### src/rtl/mcast_pkg.sv
// Shared types and constants for the XY multicast bus controller.
package mcast_pkg;

  localparam int unsigned DATA_WIDTH = 16;
  localparam int unsigned TAG_WIDTH  = 4;
  localparam int unsigned DROP_W     = 16;

  typedef enum logic [1:0] {
    IDLE,
    LOAD,
    DELIVER
  } state_t;

  typedef logic [TAG_WIDTH-1:0] id_t;

  typedef struct packed {
    logic [DATA_WIDTH-1:0] data;
    id_t                   row_tag;
    id_t                   col_tag;
  } packet_t;

  // Increment that sticks at all-ones instead of wrapping.
  function automatic logic [DROP_W-1:0] sat_inc(input logic [DROP_W-1:0] v);
    return (v == '1) ? v : v + DROP_W'(1);
  endfunction

endpackage

### src/rtl/mcast_fifo.sv
// Synchronous packet FIFO with occupancy count and synchronous flush.
module mcast_fifo
  import mcast_pkg::*;
#(
  parameter  int unsigned DEPTH = 4,
  localparam int unsigned PTR_W = (DEPTH > 1) ? $clog2(DEPTH) : 1,
  localparam int unsigned CNT_W = $clog2(DEPTH + 1)
) (
  input  logic             clk,
  input  logic             rst,
  input  logic             i_flush,
  input  logic             i_push,
  input  logic             i_pop,
  input  packet_t          i_data,
  output packet_t          o_head_c,
  output logic [CNT_W-1:0] o_count
);

  packet_t          r_mem [DEPTH];
  logic [PTR_W-1:0] r_wr_ptr;
  logic [PTR_W-1:0] r_rd_ptr;
  logic [CNT_W-1:0] r_count;
  logic             w_do_push;
  logic             w_do_pop;

  assign w_do_pop  = i_pop && (r_count != '0);
  assign w_do_push = i_push && ((r_count != CNT_W'(DEPTH)) || w_do_pop);

  // Pointers wrap naturally because DEPTH is a power of two.
  always_ff @(posedge clk or posedge rst) begin
    if (rst) begin
      r_wr_ptr <= '0;
      r_rd_ptr <= '0;
      r_count  <= '0;
    end else if (i_flush) begin
      r_wr_ptr <= '0;
      r_rd_ptr <= '0;
      r_count  <= '0;
    end else begin
      if (w_do_push) r_wr_ptr <= r_wr_ptr + PTR_W'(1);
      if (w_do_pop)  r_rd_ptr <= r_rd_ptr + PTR_W'(1);
      if (w_do_push && !w_do_pop)      r_count <= r_count + CNT_W'(1);
      else if (!w_do_push && w_do_pop) r_count <= r_count - CNT_W'(1);
    end
  end

  always_ff @(posedge clk) begin
    if (w_do_push && !i_flush) r_mem[r_wr_ptr] <= i_data;
  end

  assign o_head_c = r_mem[r_rd_ptr];
  assign o_count  = r_count;

endmodule

### src/rtl/xy_multicast_bus_ctrl.sv
// Multicast controller: buffers tagged packets and delivers each one to every PE
// whose row X_ID and per-PE Y_ID match, retiring it once all targets accepted.
module xy_multicast_bus_ctrl
  import mcast_pkg::*;
#(
  parameter  int unsigned NUM_ROW    = 3,
  parameter  int unsigned NUM_COL    = 3,
  parameter  int unsigned FIFO_DEPTH = 4,
  localparam int unsigned NUM_PE     = NUM_ROW * NUM_COL,
  localparam int unsigned ADDR_W     = (NUM_PE > 1) ? $clog2(NUM_PE) : 1,
  localparam int unsigned CNT_W      = $clog2(FIFO_DEPTH + 1)
) (
  input  logic                  clk,
  input  logic                  rst,
  input  logic                  flush,
  input  logic                  cfg_we,
  input  logic                  cfg_is_row,
  input  logic [ADDR_W-1:0]     cfg_addr,
  input  logic [TAG_WIDTH-1:0]  cfg_id,
  output logic                  cfg_err,
  input  logic                  s_valid,
  output logic                  s_ready,
  input  logic [DATA_WIDTH-1:0] s_data,
  input  logic [TAG_WIDTH-1:0]  s_row_tag,
  input  logic [TAG_WIDTH-1:0]  s_col_tag,
  output logic [NUM_PE-1:0]     pe_valid,
  input  logic [NUM_PE-1:0]     pe_ready,
  output logic [DATA_WIDTH-1:0] pe_data,
  output logic                  busy,
  output logic [DROP_W-1:0]     drop_cnt
);

  state_t                r_state;
  state_t                w_state_next;
  logic [NUM_PE-1:0]     r_pending;
  logic [NUM_PE-1:0]     w_pending_next;
  logic [NUM_PE-1:0]     w_mask;
  logic [DATA_WIDTH-1:0] r_pe_data;
  logic [DROP_W-1:0]     r_drop_cnt;
  logic                  r_cfg_err;
  logic                  r_s_ready;
  logic                  r_busy;
  id_t                   r_x_id [NUM_ROW];
  id_t                   r_y_id [NUM_PE];

  logic                  w_push;
  logic                  w_pop;
  logic                  w_load;
  logic                  w_drop;
  logic                  w_fifo_nempty;
  logic [CNT_W-1:0]      w_count;
  logic [CNT_W-1:0]      w_count_next;
  packet_t               w_in_pkt;
  packet_t               w_head;
  logic                  w_cfg_idle;
  logic                  w_addr_ok;
  logic                  w_cfg_ok;

  assign w_push        = s_valid && r_s_ready && !flush;
  assign w_fifo_nempty = (w_count != '0);
  assign w_in_pkt      = '{data: s_data, row_tag: s_row_tag, col_tag: s_col_tag};

  mcast_fifo #(
    .DEPTH (FIFO_DEPTH)
  ) u_fifo (
    .clk      (clk),
    .rst      (rst),
    .i_flush  (flush),
    .i_push   (w_push),
    .i_pop    (w_pop),
    .i_data   (w_in_pkt),
    .o_head_c (w_head),
    .o_count  (w_count)
  );

  // Target mask of the head packet against the current ID tables.
  always_comb begin
    w_mask = '0;
    for (int unsigned r = 0; r < NUM_ROW; r++) begin
      for (int unsigned c = 0; c < NUM_COL; c++) begin
        w_mask[r*NUM_COL+c] = (r_x_id[r] == w_head.row_tag) &&
                              (r_y_id[r*NUM_COL+c] == w_head.col_tag);
      end
    end
  end

  always_ff @(posedge clk or posedge rst) begin
    if (rst) r_state <= IDLE;
    else     r_state <= w_state_next;
  end

  // An incoming push counts as available work so a fresh packet loads the next cycle.
  always_comb begin
    w_state_next   = r_state;
    w_pending_next = r_pending;
    w_pop          = 1'b0;
    w_load         = 1'b0;
    w_drop         = 1'b0;
    case (r_state)
      IDLE: begin
        if (w_fifo_nempty || w_push) w_state_next = LOAD;
      end
      LOAD: begin
        w_pop          = 1'b1;
        w_load         = 1'b1;
        w_pending_next = w_mask;
        if (w_mask == '0) begin
          w_drop       = 1'b1;
          w_state_next = ((w_count > CNT_W'(1)) || w_push) ? LOAD : IDLE;
        end else begin
          w_state_next = DELIVER;
        end
      end
      DELIVER: begin
        w_pending_next = r_pending & ~pe_ready;
        if (w_pending_next == '0) begin
          w_state_next = (w_fifo_nempty || w_push) ? LOAD : IDLE;
        end
      end
      default: w_state_next = IDLE;
    endcase
    if (flush) begin
      w_state_next   = IDLE;
      w_pending_next = '0;
      w_pop          = 1'b0;
      w_load         = 1'b0;
      w_drop         = 1'b0;
    end
  end

  always_comb begin
    w_count_next = w_count;
    if (flush)                w_count_next = '0;
    else if (w_push && !w_pop) w_count_next = w_count + CNT_W'(1);
    else if (!w_push && w_pop) w_count_next = w_count - CNT_W'(1);
  end

  assign w_cfg_idle = (r_state == IDLE) && !w_fifo_nempty;
  assign w_addr_ok  = cfg_is_row ? ({1'b0, cfg_addr} < (ADDR_W+1)'(NUM_ROW))
                                 : ({1'b0, cfg_addr} < (ADDR_W+1)'(NUM_PE));
  assign w_cfg_ok   = cfg_we && w_cfg_idle && w_addr_ok;

  // Pending mask only ever holds bits while delivering, so it drives pe_valid directly.
  always_ff @(posedge clk or posedge rst) begin
    if (rst) begin
      r_pending  <= '0;
      r_pe_data  <= '0;
      r_drop_cnt <= '0;
      r_cfg_err  <= 1'b0;
      r_s_ready  <= 1'b1;
      r_busy     <= 1'b0;
    end else begin
      r_pending <= w_pending_next;
      if (w_load) r_pe_data  <= w_head.data;
      if (w_drop) r_drop_cnt <= sat_inc(r_drop_cnt);
      r_cfg_err <= cfg_we && !(w_cfg_idle && w_addr_ok);
      r_s_ready <= (w_count_next != CNT_W'(FIFO_DEPTH));
      r_busy    <= (w_count_next != '0) || (w_state_next != IDLE);
    end
  end

  always_ff @(posedge clk or posedge rst) begin
    if (rst) begin
      for (int unsigned r = 0; r < NUM_ROW; r++) begin
        r_x_id[r] <= TAG_WIDTH'(r);
        for (int unsigned c = 0; c < NUM_COL; c++) begin
          r_y_id[r*NUM_COL+c] <= TAG_WIDTH'(c);
        end
      end
    end else begin
      for (int unsigned r = 0; r < NUM_ROW; r++) begin
        if (w_cfg_ok && cfg_is_row && (cfg_addr == ADDR_W'(r))) r_x_id[r] <= cfg_id;
      end
      for (int unsigned i = 0; i < NUM_PE; i++) begin
        if (w_cfg_ok && !cfg_is_row && (cfg_addr == ADDR_W'(i))) r_y_id[i] <= cfg_id;
      end
    end
  end

  assign pe_valid = r_pending;
  assign pe_data  = r_pe_data;
  assign drop_cnt = r_drop_cnt;
  assign cfg_err  = r_cfg_err;
  assign s_ready  = r_s_ready;
  assign busy     = r_busy;

endmodule

### config.mk
export PLATFORM = asap7
export DESIGN_NAME = xy_multicast_bus_ctrl
export DESIGN_NICKNAME = d
export VERILOG_FILES = /design/src/rtl/mcast_pkg.sv /design/src/rtl/mcast_fifo.sv /design/src/rtl/xy_multicast_bus_ctrl.sv
export SDC_FILE = /design/constraint.sdc
export NUM_CORES = 1
export LEC_CHECK = 0
export ABC_CLOCK_PERIOD_IN_PS = 370
export BUFFER_PORTS_ARGS = -buffer_cell BUFx4_ASAP7_75t_R
export CAP_MARGIN = 20
export CORE_ASPECT_RATIO = 1.2
export CORE_MARGIN = 1
export CORE_UTILIZATION = 50
export CORNER = BC
export CTS_CLUSTER_SIZE = 10
export DETAILED_ROUTE_END_ITERATION = 12
export GPL_TIMING_DRIVEN = 0
export PLACE_DENSITY = 0.7
export REMOVE_ABC_BUFFERS = 1
export SLEW_MARGIN = 20
export SYNTH_ARGS = -nofsm -noshare
export SYNTH_HDL_FRONTEND = slang
export SYNTH_HIERARCHICAL = 1
export SYNTH_MINIMUM_KEEP_SIZE = 0
export SYNTH_SLANG_ARGS = --single-unit
### constraint.sdc
# times in ps, capacitances in fF
create_clock -name clk -period 370 [get_ports clk]
set_input_delay 37 -clock clk [delete_from_list [all_inputs] [get_ports clk]]
set_output_delay 37 -clock clk [all_outputs]
set_load 2 [all_outputs]
### After elaboration in Yosys (flattened, before gate mapping)

Memories as Yosys holds them, arrays and structs flattened.
Cells that the tools add are included.

* memory bits (read-only): 0
* bits in latches: 0
* output and inout port bits: 44
* register bits: 101
* RAM bits: 96
* memories kept: 1

Memory list
* u_fifo.r_mem: words 4, width 24, read ports 1, clocked after Yosys merged registers in 0, write ports 1, line mcast_fifo.sv:19 `packet_t r_mem [DEPTH];`

* reductions and logical operators: 61
* $lt $le $gt $ge: 3
* add/sub/neg operators: 5
* shifts and indexed selects: 0
* eq/ne operators: 25
* divide/modulo/power cells: 0
* $mul: 0
* muxes and demuxes: 27
* bitwise logic cells: 3

Operators by type and width (number)
* 4-bit == test: 12
* 1-bit logical AND: 37
* 9-bit zero test: 2
* 3-bit two-way mux: 6
* 9-bit case mux with 2 select lines: 1
* 16-bit by 1-bit adder with 16-bit output (second input constant): 1
* 16-bit == test (second input constant): 1
* 4-bit by 3-bit == test with 1-bit output (second input constant): 4
* 2-bit two-way mux: 8
* 3-bit nonzero test: 4
* 1-bit two-way mux: 10
* 9-bit bitwise AND: 1
* 9-bit two-way mux: 1
* 9-bit NOT: 1
* 4-bit by 2-bit == test with 1-bit output (second input constant): 2
* 1-bit zero test: 8
* 3-bit != test (second input constant): 2
* 2-bit case mux with 3 select lines: 1
* 2-bit nonzero test: 3
* 2-bit by 1-bit adder with 2-bit output (second input constant): 2
* 4-bit by 1-bit == test with 1-bit output (second input constant): 1
* 4-bit == test (second input constant): 1
* 4-bit zero test: 1
* 1-bit logical OR: 4
* other kinds (10): 10

### Depth between registers and ports, before layout

Gate-level depths: netlist (run 1).

* depth in word-level cells: 11
* mapped depth: 14
* depth with buffers taken out: 9

### Hierarchy

Netlist (run 1), hierarchy kept.

Modules (own cells, without submodules)
* xy_multicast_bus_ctrl: area each 79.971 um2, instances 1, cells each 531
* mcast_fifo: area each 72.433 um2, instances 1, cells each 608

### Worst setup path before layout (run 1)

No wires, ideal clock.

* kind: register -> register
* from: register u_fifo.r_rd_ptr[0]
* to: register r_drop_cnt[1], in the netlist drop_cnt[1]
* stages on the path, launching flop included: 14
* clock period less this slack: 328.1 ps
* slack: 41.9 ps
* data arrival time: 312.8 ps
* cells stage by stage: DFFASRHQNx1 > BUFx2 > BUFx2 > BUFx2 > AO21x1 > AO21x1 > XOR2x2 > AND4x2 > AND5x2 > OR5x1 > BUFx6f > BUFx12f > OR4x1 > XNOR2x1

RTL lines
* from (decl): line mcast_fifo.sv:21 `logic [PTR_W-1:0] r_rd_ptr;`
* from (signal assigned): line mcast_fifo.sv:41 `if (w_do_pop) r_rd_ptr <= r_rd_ptr + PTR_W'(1);`
* to (signal assigned): line xy_multicast_bus_ctrl.sv:155 `if (w_drop) r_drop_cnt <= sat_inc(r_drop_cnt);`
* to (decl): line xy_multicast_bus_ctrl.sv:39 `logic [DROP_W-1:0] r_drop_cnt;`

### Final worst setup path (run 1)

* from: register r_state[1]
* to: memory u_fifo/r_mem[0][15] (netlist name)

* cells in the longest elaborated chain, start to end: 9

Ends and longest elaborated chain
* from (decl): line xy_multicast_bus_ctrl.sv:33 `state_t r_state;`
* from (signal assigned): line xy_multicast_bus_ctrl.sv:89 `else r_state <= w_state_next;`
* 2-bit by 1-bit == test with 1-bit output: line xy_multicast_bus_ctrl.sv:99 `case (r_state)`
* 1-bit two-way mux: line xy_multicast_bus_ctrl.sv:99
* 1-bit two-way mux: line xy_multicast_bus_ctrl.sv:122 `if (flush) begin`
* 1-bit logical AND: line mcast_fifo.sv:26 `assign w_do_pop = i_pop && (r_count != '0);`
* 1-bit logical OR: line mcast_fifo.sv:27 `assign w_do_push = i_push && ((r_count != CNT_W'(DEPTH)) || w_do_pop);`
* 1-bit logical AND: line mcast_fifo.sv:27
* 1-bit logical AND: line mcast_fifo.sv:48 `if (w_do_push && !i_flush) r_mem[r_wr_ptr] <= i_data;`
* 1-bit two-way mux: line mcast_fifo.sv:48
* 1-bit two-way mux (not written as such): line mcast_fifo.sv:48
* to (decl): line mcast_fifo.sv:19

No other way between the ends.

==> summary.txt, run 1 <==
Power
  – Sw Ratio: 0.2880
  – Sw Pwr: 0.0007428 W
  – Power share of the combinational group: 0.310
  – Sequential Power Share: 0.439
  – Pleak: 102.4 nW
  – Pint: 0.001836 W
  – Pwr/cell area: 14830 nW/um^2
  – Clk pwr share: 0.250
  – Peak supply drop: 0.005073 V

Synthesis
  – Synth top area share: 0.2512
  – Mapped Area: 152.4 um^2
  – Area leader, netlist: DFFASRHQNx1
  – Synth Instances: 1139
  – Sequential cell area fraction in the yosys report: 0.4349
  – Top cells by count, synth: 170 x INVx1, 121 x AO21x1, 101 x DFFASRHQNx1, 100 x OA21x2, 96 x DFFHQNx1
  – Main area contributors after synthesis: DFFASRHQNx1 25%, DFFHQNx1 18%, AO21x1 6.9%
  – Distinct cells, synth: 46
  – Most common cell in the netlist: INVx1
  – Seq cells post-synth: 197
  – Post-Syn Area per Cell: 0.1338 um^2
  – Ys Warns: 33
  – Top_reg_cell synth: DFFASRHQNx1
  – Post-synth ARST share: 0.5127

Drt
  – Initial DRC count: 260
  – Per-cell routed wire length: 2.054 um
  – Via density: 6.979
  – Vias post-DR: 10270
  – Antenna Violating Nets Remaining: 0
  – WL final: 3.021 mm
  – TritonRoute pass-1 iters: 4
  – DRC violations left: 0

STA
  – Final hold viol count: 0
  – Worst-Margin Slew: 178.4 ps
  – Final Slew Violations: 0
  – TNS Setup: 0 ps
  – RSZ-0062 raised after global routing: false
  – Final Setup Violations: 0
  – Fin Clk Skew: 4.427 ps
  – Period utilisation layout: 0.9724
  – Maximum operating frequency: 2779 MHz
  – Final min period: 359.8 ps
  – Final hold slack: 3.065 ps
  – Slew margin rel.: 0.4426
  – Setup ws final: 10.20 ps

Global routing
  – Vias in the first global route: 9344
  – Total track usage: 0.09357
  – First-pass GRT wire length: 4.650 mm
  – Largest net degree at the start of global routing: 49
  – GR Overflow Total: 0

Place
  – Placed Cells: 1398
  – Placed inst area: 164.9 um^2
  – GP Congestion: 0.5587
  – Hpwl dp: 1.879 mm
  – Post-place setup slack: -164.0 ps
  – I/O Buffers: 90

CTS
  – TritonCTS clock tree: done
  – Root Driver: BUFx4
  – CTS clock-pin slew for the worst setup and hold paths: 15 ps
  – Deepest clock path buffer count: 2
  – H-tree depth: 4
  – Clk sinks: 197
  – Worst skew pair latency: 64 ps
  – CTS buffer count: 17

Worst setup path
  – Crit. path cell count: 7
  – Worst-path fanout max: 35
  – Ordered list of cells on the worst path: INVx1 > OR3x4 > INVx3 > OR2x6 > OA21x2 > NAND2x2 > AO21x1
  – Worst Setup SP: r_state[1]
  – Worst EP arrival: 420 ps
  – Slowest stage delay, CP: 64 ps
  – Worst path bufs/invs: 2
  – Slowest-stage cell, CP: OR3x4
  – Cell count of the worst reg-to-reg path: 7
  – Setup crit start kind: flop
  – Nature of the critical path endpoint: flop
  – Setup Crit Path Kind: flop to flop
  – Req. time, crit path: 430 ps
  – Top delay family on crit path: simple AND/OR/NAND/NOR gates
  – Reg-to-Reg Start: r_state[1]

Floorplan
  – Die Height: 21.12 um
  – Starting Density: 0.5079
  – IO Count: 91
  – Core area: 300.1 um^2
  – Die span in x: 17.94 um
  – Num rows: 70
  – Die ar.: 378.9 um^2

Layout
  – # diodes: 0
  – Area grow syn2layout: 14.14%
  – Layout cell share with drive strength beyond 1: 0.3313
  – Post-route cell area: 174.0 um^2
  – Nets@finish: 1365
  – Finished Layout Cells: 1471

Flow run
  – Max_cap viols: 0

Hold path
  – Hold path startpoint: cfg_id[1]
  – Worst hold path class: input port to flop
  – Hold Path Depth: 2

Run status
  – Status: finished, final reports clean
sequential cells by signal, summed over array words and instances (netlist names):
name	cells
u_fifo/r_wr_ptr	2
busy	1
s_ready	1
r_state	2
r_y_id	36
r_x_id	12
drop_cnt	16
pe_valid	9
cfg_err	1
u_fifo/r_rd_ptr	2
pe_data	16
u_fifo/o_count	3
u_fifo/r_mem	96
metrics by stage:
step           total power, W    util
6_report             0.002579  0.5797
5_1_grt              0.002651  0.5797
4_1_cts              0.002583  0.5774
3_5_place_dp         0.001941  0.5496
3_3_place_gp         0.001937  0.5436
2_1_floorplan        0.001768       -
path summary, 6_finish.rpt:
path | slack (ps) | to
worst max-delay path | 10 | u_fifo/r_mem[0][15]
worst min-delay path | 3 | r_y_id[9]
worst max register to register | 10 | u_fifo/r_mem[0][15]
max in group asynchronous | 255 | r_x_id[4]
worst min register to register | 42 | drop_cnt[15]
min in group asynchronous | 12 | pe_data[2]
placed cells by master, fill, tap and decap left out, types with 3 or more instances in the layout:
cell and n:
AND2x2 4, AND3x1 55, AND4x1 6, AND4x2 4
AO21x1 116, AO21x2 23, AO221x1 9, AO22x1 4
AOI21x1 10, BUFx10 17, BUFx12 4, BUFx2 30
BUFx3 4, BUFx4 91, BUFx6f 5, DFFASRHQNx1 101
DFFHQNx1 96, INVx1 167, INVx3 6, NAND2x1 81
NAND2x2 3, NOR2x1 59, OA211x2 30, OA21x2 100
OA22x2 5, OAI21x1 6, OR2x2 23, OR3x1 43
OR4x1 13, OR4x2 3, OR5x1 12, TIEHIx1 101
XNOR2x1 5, XNOR2x2 25, XOR2x2 40
per-layer routing:
metal | vias up | share of wire | track usage | routed length, um
M5 | 0 | 0.024 | 0.02342 | 73
M7 | - | 0 | 0 | 0
M1 | 4008 | - | - | -
M3 | 579 | 0.50 | 0.1907 | 1525
M4 | 68 | 0.089 | 0.02099 | 269
M2 | 5611 | 0.38 | 0.2219 | 1153
M6 | 0 | 0 | 0 | 0
what timing repair did:
action	CTS	global route
gates resized for setup	11	1
endpoints found under the setup margin	131	58
setup buffers	4	3
hold buffers	29	0
endpoints found under the hold margin	72	0
cloned	2	3
pin swaps	3	2
power groups by stage:
stage | Clock [W] | Combinational (W) | Sequential (W)
final | 0.000646 | 0.000800 | 0.00113
after detailed placement | 0 | 0.000785 | 0.00116
after global placement | 0 | 0.000777 | 0.00116
after global routing | 0.000672 | 0.000836 | 0.00114
after CTS | 0.000652 | 0.000797 | 0.00113
after floorplan | 0 | 0.000621 | 0.00115
kinds of logic after synthesis:
kind of cell	share of synthesized area
and+or+nand+nor	0.1916
AOI/OAI and AO/OA	0.2043
buffers and inverters	0.09442
DFF	0.4349
xor gates and xnor gates	0.07414
other	0.0005740
area by class of cell:
cell class,count,area (um^2)
multi-input combinational,696,72.39
timing repair buffer,134,13.81
inverter,171,7.582
clock buffer,23,4.374
tie,101,4.418
tap,140,4.082
clock inverter,9,1.021
fill,1613,126.1
sequential,197,66.28
Note: power is estimated with default switching activity, not from simulation.
==> run 2: changes to the inputs <==
--- a/config.mk
+++ b/config.mk
@@ -16,7 +16,6 @@
 export DETAILED_ROUTE_END_ITERATION = 12
 export GPL_TIMING_DRIVEN = 0
 export PLACE_DENSITY = 0.7
-export REMOVE_ABC_BUFFERS = 1
 export SLEW_MARGIN = 20
 export SYNTH_ARGS = -nofsm -noshare
 export SYNTH_HDL_FRONTEND = slang
==> run 2 against run 1 <==
Effect of this change:
- largest power group unchanged
- combinational power up 3.2%
- via count grew 4.6%
- critical path type unchanged
- global-route usage rose by 0.53 points
- wire length up 2.6%
- highest routed layer unchanged
- first-iteration DRC count down 28%
==> summary.txt, run 2 (synthesized netlist as in run 1, its figures left out) <==
CTS
  – TritonCTS clock tree: done
  – Root Driver: BUFx4
  – CTS buffer count: 17 (unchanged)
  – H-tree depth: 4 (unchanged)
  – CTS clock-pin slew for the worst setup and hold paths: 16 ps (about the same)
  – # Post-CTS Setup Buffers: 0 (-4)
  – Clk sinks: 197 (unchanged)
  – Deepest clock path buffer count: 2 (unchanged)
  – Worst skew pair latency: 66 ps (+2 ps)

Global routing
  – Largest net degree at the start of global routing: 49 (unchanged)
  – First-pass GRT wire length: 4.895 mm (+5.3%)
  – Vias in the first global route: 9825 (+5.1%)
  – Total track usage: 0.09884 (+0.005269)
  – GR Overflow Total: 0 (unchanged)

Floorplan
  – Die ar.: 378.9 um^2 (unchanged)
  – Die span in x: 17.94 um (unchanged)
  – Die Height: 21.12 um (unchanged)
  – Core area: 300.1 um^2 (unchanged)
  – IO Count: 91 (unchanged)
  – Num rows: 70 (unchanged)
  – Starting Density: 0.5079 (unchanged)

STA
  – Final Slew Violations: 0 (unchanged)
  – RSZ-0062 raised after global routing: false
  – Final min period: 360.3 ps (+0.4718 ps)
  – Fin Clk Skew: 6.191 ps (+1.764 ps)
  – Maximum operating frequency: 2776 MHz (-0.13%)
  – Final hold viol count: 0 (unchanged)
  – TNS Setup: 0 ps (unchanged)
  – Worst-Margin Slew: 120.2 ps (-58.20 ps)
  – Slew margin rel.: 0.6244 (+0.1819)
  – Period utilisation layout: 0.9737 (+0.001275)
  – Final Setup Violations: 0 (unchanged)
  – Final hold slack: 2.555 ps (-0.5106 ps)
  – Setup ws final: 9.728 ps (-0.4718 ps)

Power
  – Pwr/cell area: 14750 nW/um^2 (-0.50%)
  – Peak supply drop: 0.005318 V (+4.8%)
  – Pleak: 106.5 nW (+4.0%)

Flow run
  – Max_cap viols: 0 (unchanged)

Drt
  – TritonRoute pass-1 iters: 4 (unchanged)
  – Initial DRC count: 188 (-28%)
  – Vias post-DR: 10740 (+4.6%)
  – Per-cell routed wire length: 2.015 um (-1.9%)
  – Via density: 6.980 (about the same)
  – DRC violations left: 0 (unchanged)
  – Antenna Violating Nets Remaining: 0 (unchanged)
  – WL final: 3.101 mm (+2.6%)

Worst setup path
  – Req. time, crit path: 418 ps (-12 ps)
  – Nature of the critical path endpoint: flop
  – Worst-path fanout max: 10 (-71%)
  – Setup Crit Path Kind: flop to flop
  – Setup crit start kind: flop
  – Worst EP arrival: 408 ps (-11 ps)

Layout
  – Most frequent cells in the layout: 168 x INVx1, 121 x AO21x1, 101 x DFFASRHQNx1, 101 x TIEHIx1, 100 x OA21x2
  – Area grow syn2layout: 17.68%
  – Register with the most flip-flops: u_fifo/r_mem
  – Nets@finish: 1433 (+5.0%)
  – Post-route cell area: 179.3 um^2 (+3.1%)
  – Number of flip-flops in the largest register: 96 (unchanged)
  – # diodes: 0 (unchanged)
  – Largest regs: u_fifo/r_mem: 96 flops, r_y_id: 36 flops
  – Commonest non-fill, non-tap cell in the layout: INVx1
  – FILL cells: 1648 (+2.2%)
  – Layout cell share with drive strength beyond 1: 0.3595 (+0.02821)
  – Layout Utilization: 0.5977 (+0.01798)

Place
  – Post-place setup slack: 5.345 ps (+169.3 ps)
  – GP Congestion: 0.5660 (+1.3%)
  – I/O Buffers: 89 (-1.1%)
  – Placed inst area: 170.3 um^2 (+3.2%)
  – Hpwl dp: 2.212 mm (+18%)

Run status
  – Status: finished, final reports clean

Hold path
  – Worst hold path class: input port to flop
[run 2: changes by cell type in the layout (fill, tap and decap cells not counted), moves of 2 or more]
cell,before,now
AO21x1,116,121
BUFx3,4,10
INVx3,6,3
OA211x2,30,28
BUFx8,2,0
BUFx12,4,2
BUFx2,30,92
BUFx6f,5,10
AO21x2,23,18
INVx5,1,5
BUFx4f,1,4
[run 2: final cells by class]
cell class                      count  area [um^2]  area share
Clock buffer                       20        4.272     0.02382
Tap cell                          140        4.082     0.02276
Clock inverter                     12        1.925     0.01073
Inverter                          171        7.552     0.04211
Tie cell                          101        4.418     0.02463
Buffer                             78        6.926     0.03861
Timing Repair Buffer              129        12.25     0.06829
Sequential cell                   197        66.28      0.3696
Multi-Input combinational cell    691        71.65      0.3995
[run 2: metal layers]
layer / GRT usage / routed length [um]
M7: 0 / 0
M6: 0 / 0
M5: 0.02258 / 63
M4: 0.01883 / 242
M3: 0.2104 / 1610
M2: 0.2279 / 1184
[run 2: metrics by stage]
stage	instances	power, W
global route	1539	0.002715
detailed placement	1468	0.001968
global placement	1467	0.001964
CTS	1539	0.002655
finish	1539	0.002646
floorplan	1238	0.001797
[run 2: path summary, 6_finish.rpt]
path	to	from	depth (start not counted)	slack, ps
worst min register to register	drop_cnt[15]	drop_cnt[15]	1	42
min in group asynchronous	pe_data[12]	rst	3	10
worst min-delay path	u_fifo/r_mem[3][12]	s_data[4]	3	3
worst max register to register	drop_cnt[11]	u_fifo/r_rd_ptr[0]	13	10
max in group asynchronous	r_y_id[16]	rst	4	257
worst max-delay path	drop_cnt[11]	u_fifo/r_rd_ptr[0]	13	10
[run 2: repair_timing]
action | CTS | global route
endpoints found under the hold margin | 86 | 0
hold buffers | 39 | 0
resized for setup | 0 | 4
setup endpoints to repair | 0 | 17
[run 2: where the power goes]
group	total, W	internal (W)	switching [W]
Clock	0.000689	0.000354	0.000334
Combinational	0.000826	0.000491	0.000335
Sequential	0.00113	0.00102	0.000113
Total	0.00265	0.00186	0.000783
[run 2: worst max-delay path: stages, from the launching register on]
cell	delay [ps]
DFFASRHQNx1	40
BUFx2	22
BUFx2	34
NAND2x1	8
OA211x2	26
AO21x1	27
XOR2x2	30
AND4x2	35
AND5x2	28
OR5x1	21
BUFx6f	18
BUFx12f	15
OR4x1	16
XNOR2x1	16
==> run 3: changes to the inputs <==
--- a/config.mk
+++ b/config.mk
@@ -15,7 +15,7 @@
 export CTS_CLUSTER_SIZE = 10
 export DETAILED_ROUTE_END_ITERATION = 12
 export GPL_TIMING_DRIVEN = 0
-export PLACE_DENSITY = 0.7
+export PLACE_DENSITY = 0.79
 export SLEW_MARGIN = 20
 export SYNTH_ARGS = -nofsm -noshare
 export SYNTH_HDL_FRONTEND = slang
==> run 3 against run 2 <==
Effect of this change:
- largest power group unchanged
- critical path depth stayed put
- first-iteration DRC count is 33% higher
- cell count shrank 0.32%
- total power shrank 2.2%
- critical path type unchanged
- sequential share of layout area grew 0.22 points
- critical endpoint is now drop_cnt[3]
- global-route usage decreased by 0.13 points
- register-to-register slack is essentially flat
- clock skew fell by 0.99 ps
==> summary.txt, run 3 (synthesized netlist as in run 1, its figures left out) <==
Run status
  – Status: finished, final reports clean

Layout
  – Commonest non-fill, non-tap cell in the layout: INVx1
  – Layout cell share with drive strength beyond 1: 0.3572 (-0.002297)
  – Nets@finish: 1428 (-0.35%)
  – Area grow syn2layout: 16.98%
  – Largest regs: u_fifo/r_mem: 96 flops, r_y_id: 36 flops
  – Most frequent cells in the layout: 168 x INVx1, 121 x AO21x1, 101 x DFFASRHQNx1, 101 x TIEHIx1, 100 x OA21x2
  – Number of flip-flops in the largest register: 96 (unchanged)
  – # diodes: 0 (unchanged)
  – Register with the most flip-flops: u_fifo/r_mem

Power
  – Sequential Power Share: 0.438 (+0.011)
  – Power share of the combinational group: 0.319 (+0.007)
  – Total power: 0.002587 W (-2.2%)
  – Pwr/cell area: 14510 nW/um^2 (-1.6%)
  – Sw Ratio: 0.2904 (-0.005424)
  – Sw Pwr: 0.0007515 W (-4.0%)
  – Peak supply drop: 0.005456 V (+2.6%)
  – Pint: 0.001836 W (-1.5%)
  – Clk pwr share: 0.243 (-0.017)
  – Pleak: 106.0 nW (-0.52%)

CTS
  – Worst skew pair latency: 65 ps (about the same)
  – Clk sinks: 197 (unchanged)
  – H-tree depth: 4 (unchanged)
  – # Post-CTS Setup Buffers: 0 (unchanged)
  – CTS clock-pin slew for the worst setup and hold paths: 16 ps (about the same)
  – Root Driver: BUFx4
  – CTS buffer count: 17 (unchanged)
  – TritonCTS clock tree: done
  – Deepest clock path buffer count: 2 (unchanged)

STA
  – Worst-Margin Slew: 70.83 ps (-49.35 ps)
  – Slew margin rel.: 0.7787 (+0.1542)
  – Maximum operating frequency: 2781 MHz (+0.21%)
  – RSZ-0062 raised after global routing: false
  – Final hold viol count: 0 (unchanged)
  – Final Slew Violations: 0 (unchanged)
  – Period utilisation layout: 0.9717 (-0.002002)
  – Final Setup Violations: 0 (unchanged)
  – Final min period: 359.5 ps (-0.7406 ps)
  – Final hold slack: 3.884 ps (+1.330 ps)
  – Fin Clk Skew: 5.206 ps (-0.9852 ps)

Drt
  – DRC violations left: 0 (unchanged)
  – M3 WL: 1.599 mm (-0.68%)
  – Per-cell routed wire length: 1.969 um (-2.3%)
  – Highest Signal Layer: M5
  – DRT M2 WL: 1.095 mm (-7.5%)
  – Antenna Violating Nets Remaining: 0 (unchanged)
  – Via density: 6.870 (-1.6%)
  – Vias post-DR: 10540 (-1.9%)
  – WL final: 3.021 mm (-2.6%)
  – Initial DRC count: 250 (+33%)
  – M4 WL: 248 um (+2.5%)
  – TritonRoute pass-1 iters: 4 (unchanged)

Place
  – I/O Buffers: 89 (unchanged)
  – Hpwl dp: 2.252 mm (+1.8%)
  – GP Congestion: 0.5907 (+4.4%)

Floorplan
  – Die span in x: 17.94 um (unchanged)
  – Core area: 300.1 um^2 (unchanged)
  – Die ar.: 378.9 um^2 (unchanged)
  – Num rows: 70 (unchanged)
  – Starting Density: 0.5079 (unchanged)
  – IO Count: 91 (unchanged)
  – Die Height: 21.12 um (unchanged)

Worst setup path
  – Worst EP arrival: 408 ps (about the same)
  – Setup Crit Path Kind: flop to flop
  – Nature of the critical path endpoint: flop
  – Worst-path fanout max: 10 (unchanged)
  – Setup crit start kind: flop
  – Reg-to-Reg Start: u_fifo/r_rd_ptr[0]
  – Worst Setup SP: u_fifo/r_rd_ptr[0]
  – Req. time, crit path: 419 ps (about the same)

Hold path
  – Worst hold path class: input port to flop
  – Hold path startpoint: cfg_id[0]

Flow run
  – Max_cap viols: 0 (unchanged)

Global routing
  – GR Overflow Total: 0 (unchanged)
  – Largest net degree at the start of global routing: 39 (-20%)
  – Total track usage: 0.09753 (-0.001311)
  – First-pass GRT wire length: 4.823 mm (-1.5%)
  – Vias in the first global route: 9817 (-0.081%)
[run 3: changes by cell type in the layout (fill, tap and decap cells not counted)]
cell and change:
BUFx2 -6, BUFx24 -1, INVx2 +2, CKINVDCx6p67 -1, INVx6 -3, INVx4 +2
CKINVDCx5p33 -1, INVx5 -2, BUFx16f +1, INVx3 +1, BUFx4f +3
[run 3: metal layers]
layer  GRT usage  up-vias
M1             -     4121
M7             0        -
M4       0.02037       72
M3        0.2114      626
M5       0.02404        0
M2        0.2168     5719
M6             0        0
[run 3: critical path: stages (launching register included)]
cell         delay (ps)
DFFASRHQNx1          39
BUFx2                21
BUFx2                32
NAND2x1               9
OA211x2              26
AO21x1               27
XOR2x2               29
AND4x2               35
AND5x2               28
OR5x1                21
BUFx6f               17
BUFx12f              15
OR4x1                17
XNOR2x1              16
[run 3: power groups by stage]
stage | logic [W] | registers (W) | clock network [W]
6_report | 0.000824 | 0.00113 | 0.000630
5_1_grt | 0.000859 | 0.00114 | 0.000658
4_1_cts | 0.000826 | 0.00113 | 0.000638
3_5_place_dp | 0.000815 | 0.00115 | 0
3_3_place_gp | 0.000803 | 0.00116 | 0
2_1_floorplan | 0.000652 | 0.00114 | 0
[run 3: path summary, 6_finish.rpt]
kind | end | slack [ps] | cells after the start
setup reg to reg | drop_cnt[3] | 10 | 13
setup / recovery | drop_cnt[3] | 10 | 13
hold / removal | r_y_id[8] | 4 | 3
max in group asynchronous | r_y_id[1] | 247 | 6
hold reg to reg | drop_cnt[15] | 42 | 1
min in group asynchronous | pe_data[5] | 13 | 4
[run 3: what timing repair did]
action                                 in CTS  in global routing
setup endpoints to repair                   0                 16
endpoints found under the hold margin      86                  0
hold buffers                               33                  0
resized for setup                           0                  4
[run 3: layout make-up]
cell class	instances	area [um^2]
Multi-Input combinational cell	691	71.65
Fill cell	1564	121.8
Tap cell	140	4.082
Clock buffer	22	4.184
Tie cell	101	4.418
Clock inverter	10	1.064
Timing Repair Buffer	124	12.13
Inverter	171	7.552
Sequential cell	197	66.28
Buffer	78	6.926
[run 3: through the flow]
stage	util	worst slack, ps	instances	setup TNS (ps)	area [um^2]
6_report	0.5942	10.47	1534	0	178.3
5_1_grt	0.5942	0.4092	1534	0	178.3
4_1_cts	0.5940	2.269	1534	0	178.2
3_5_place_dp	0.5685	6.785	1469	0	170.6
3_3_place_gp	0.5662	-14.21	1467	-106.2	169.9
2_1_floorplan	-	41.86	1238	0	156.7
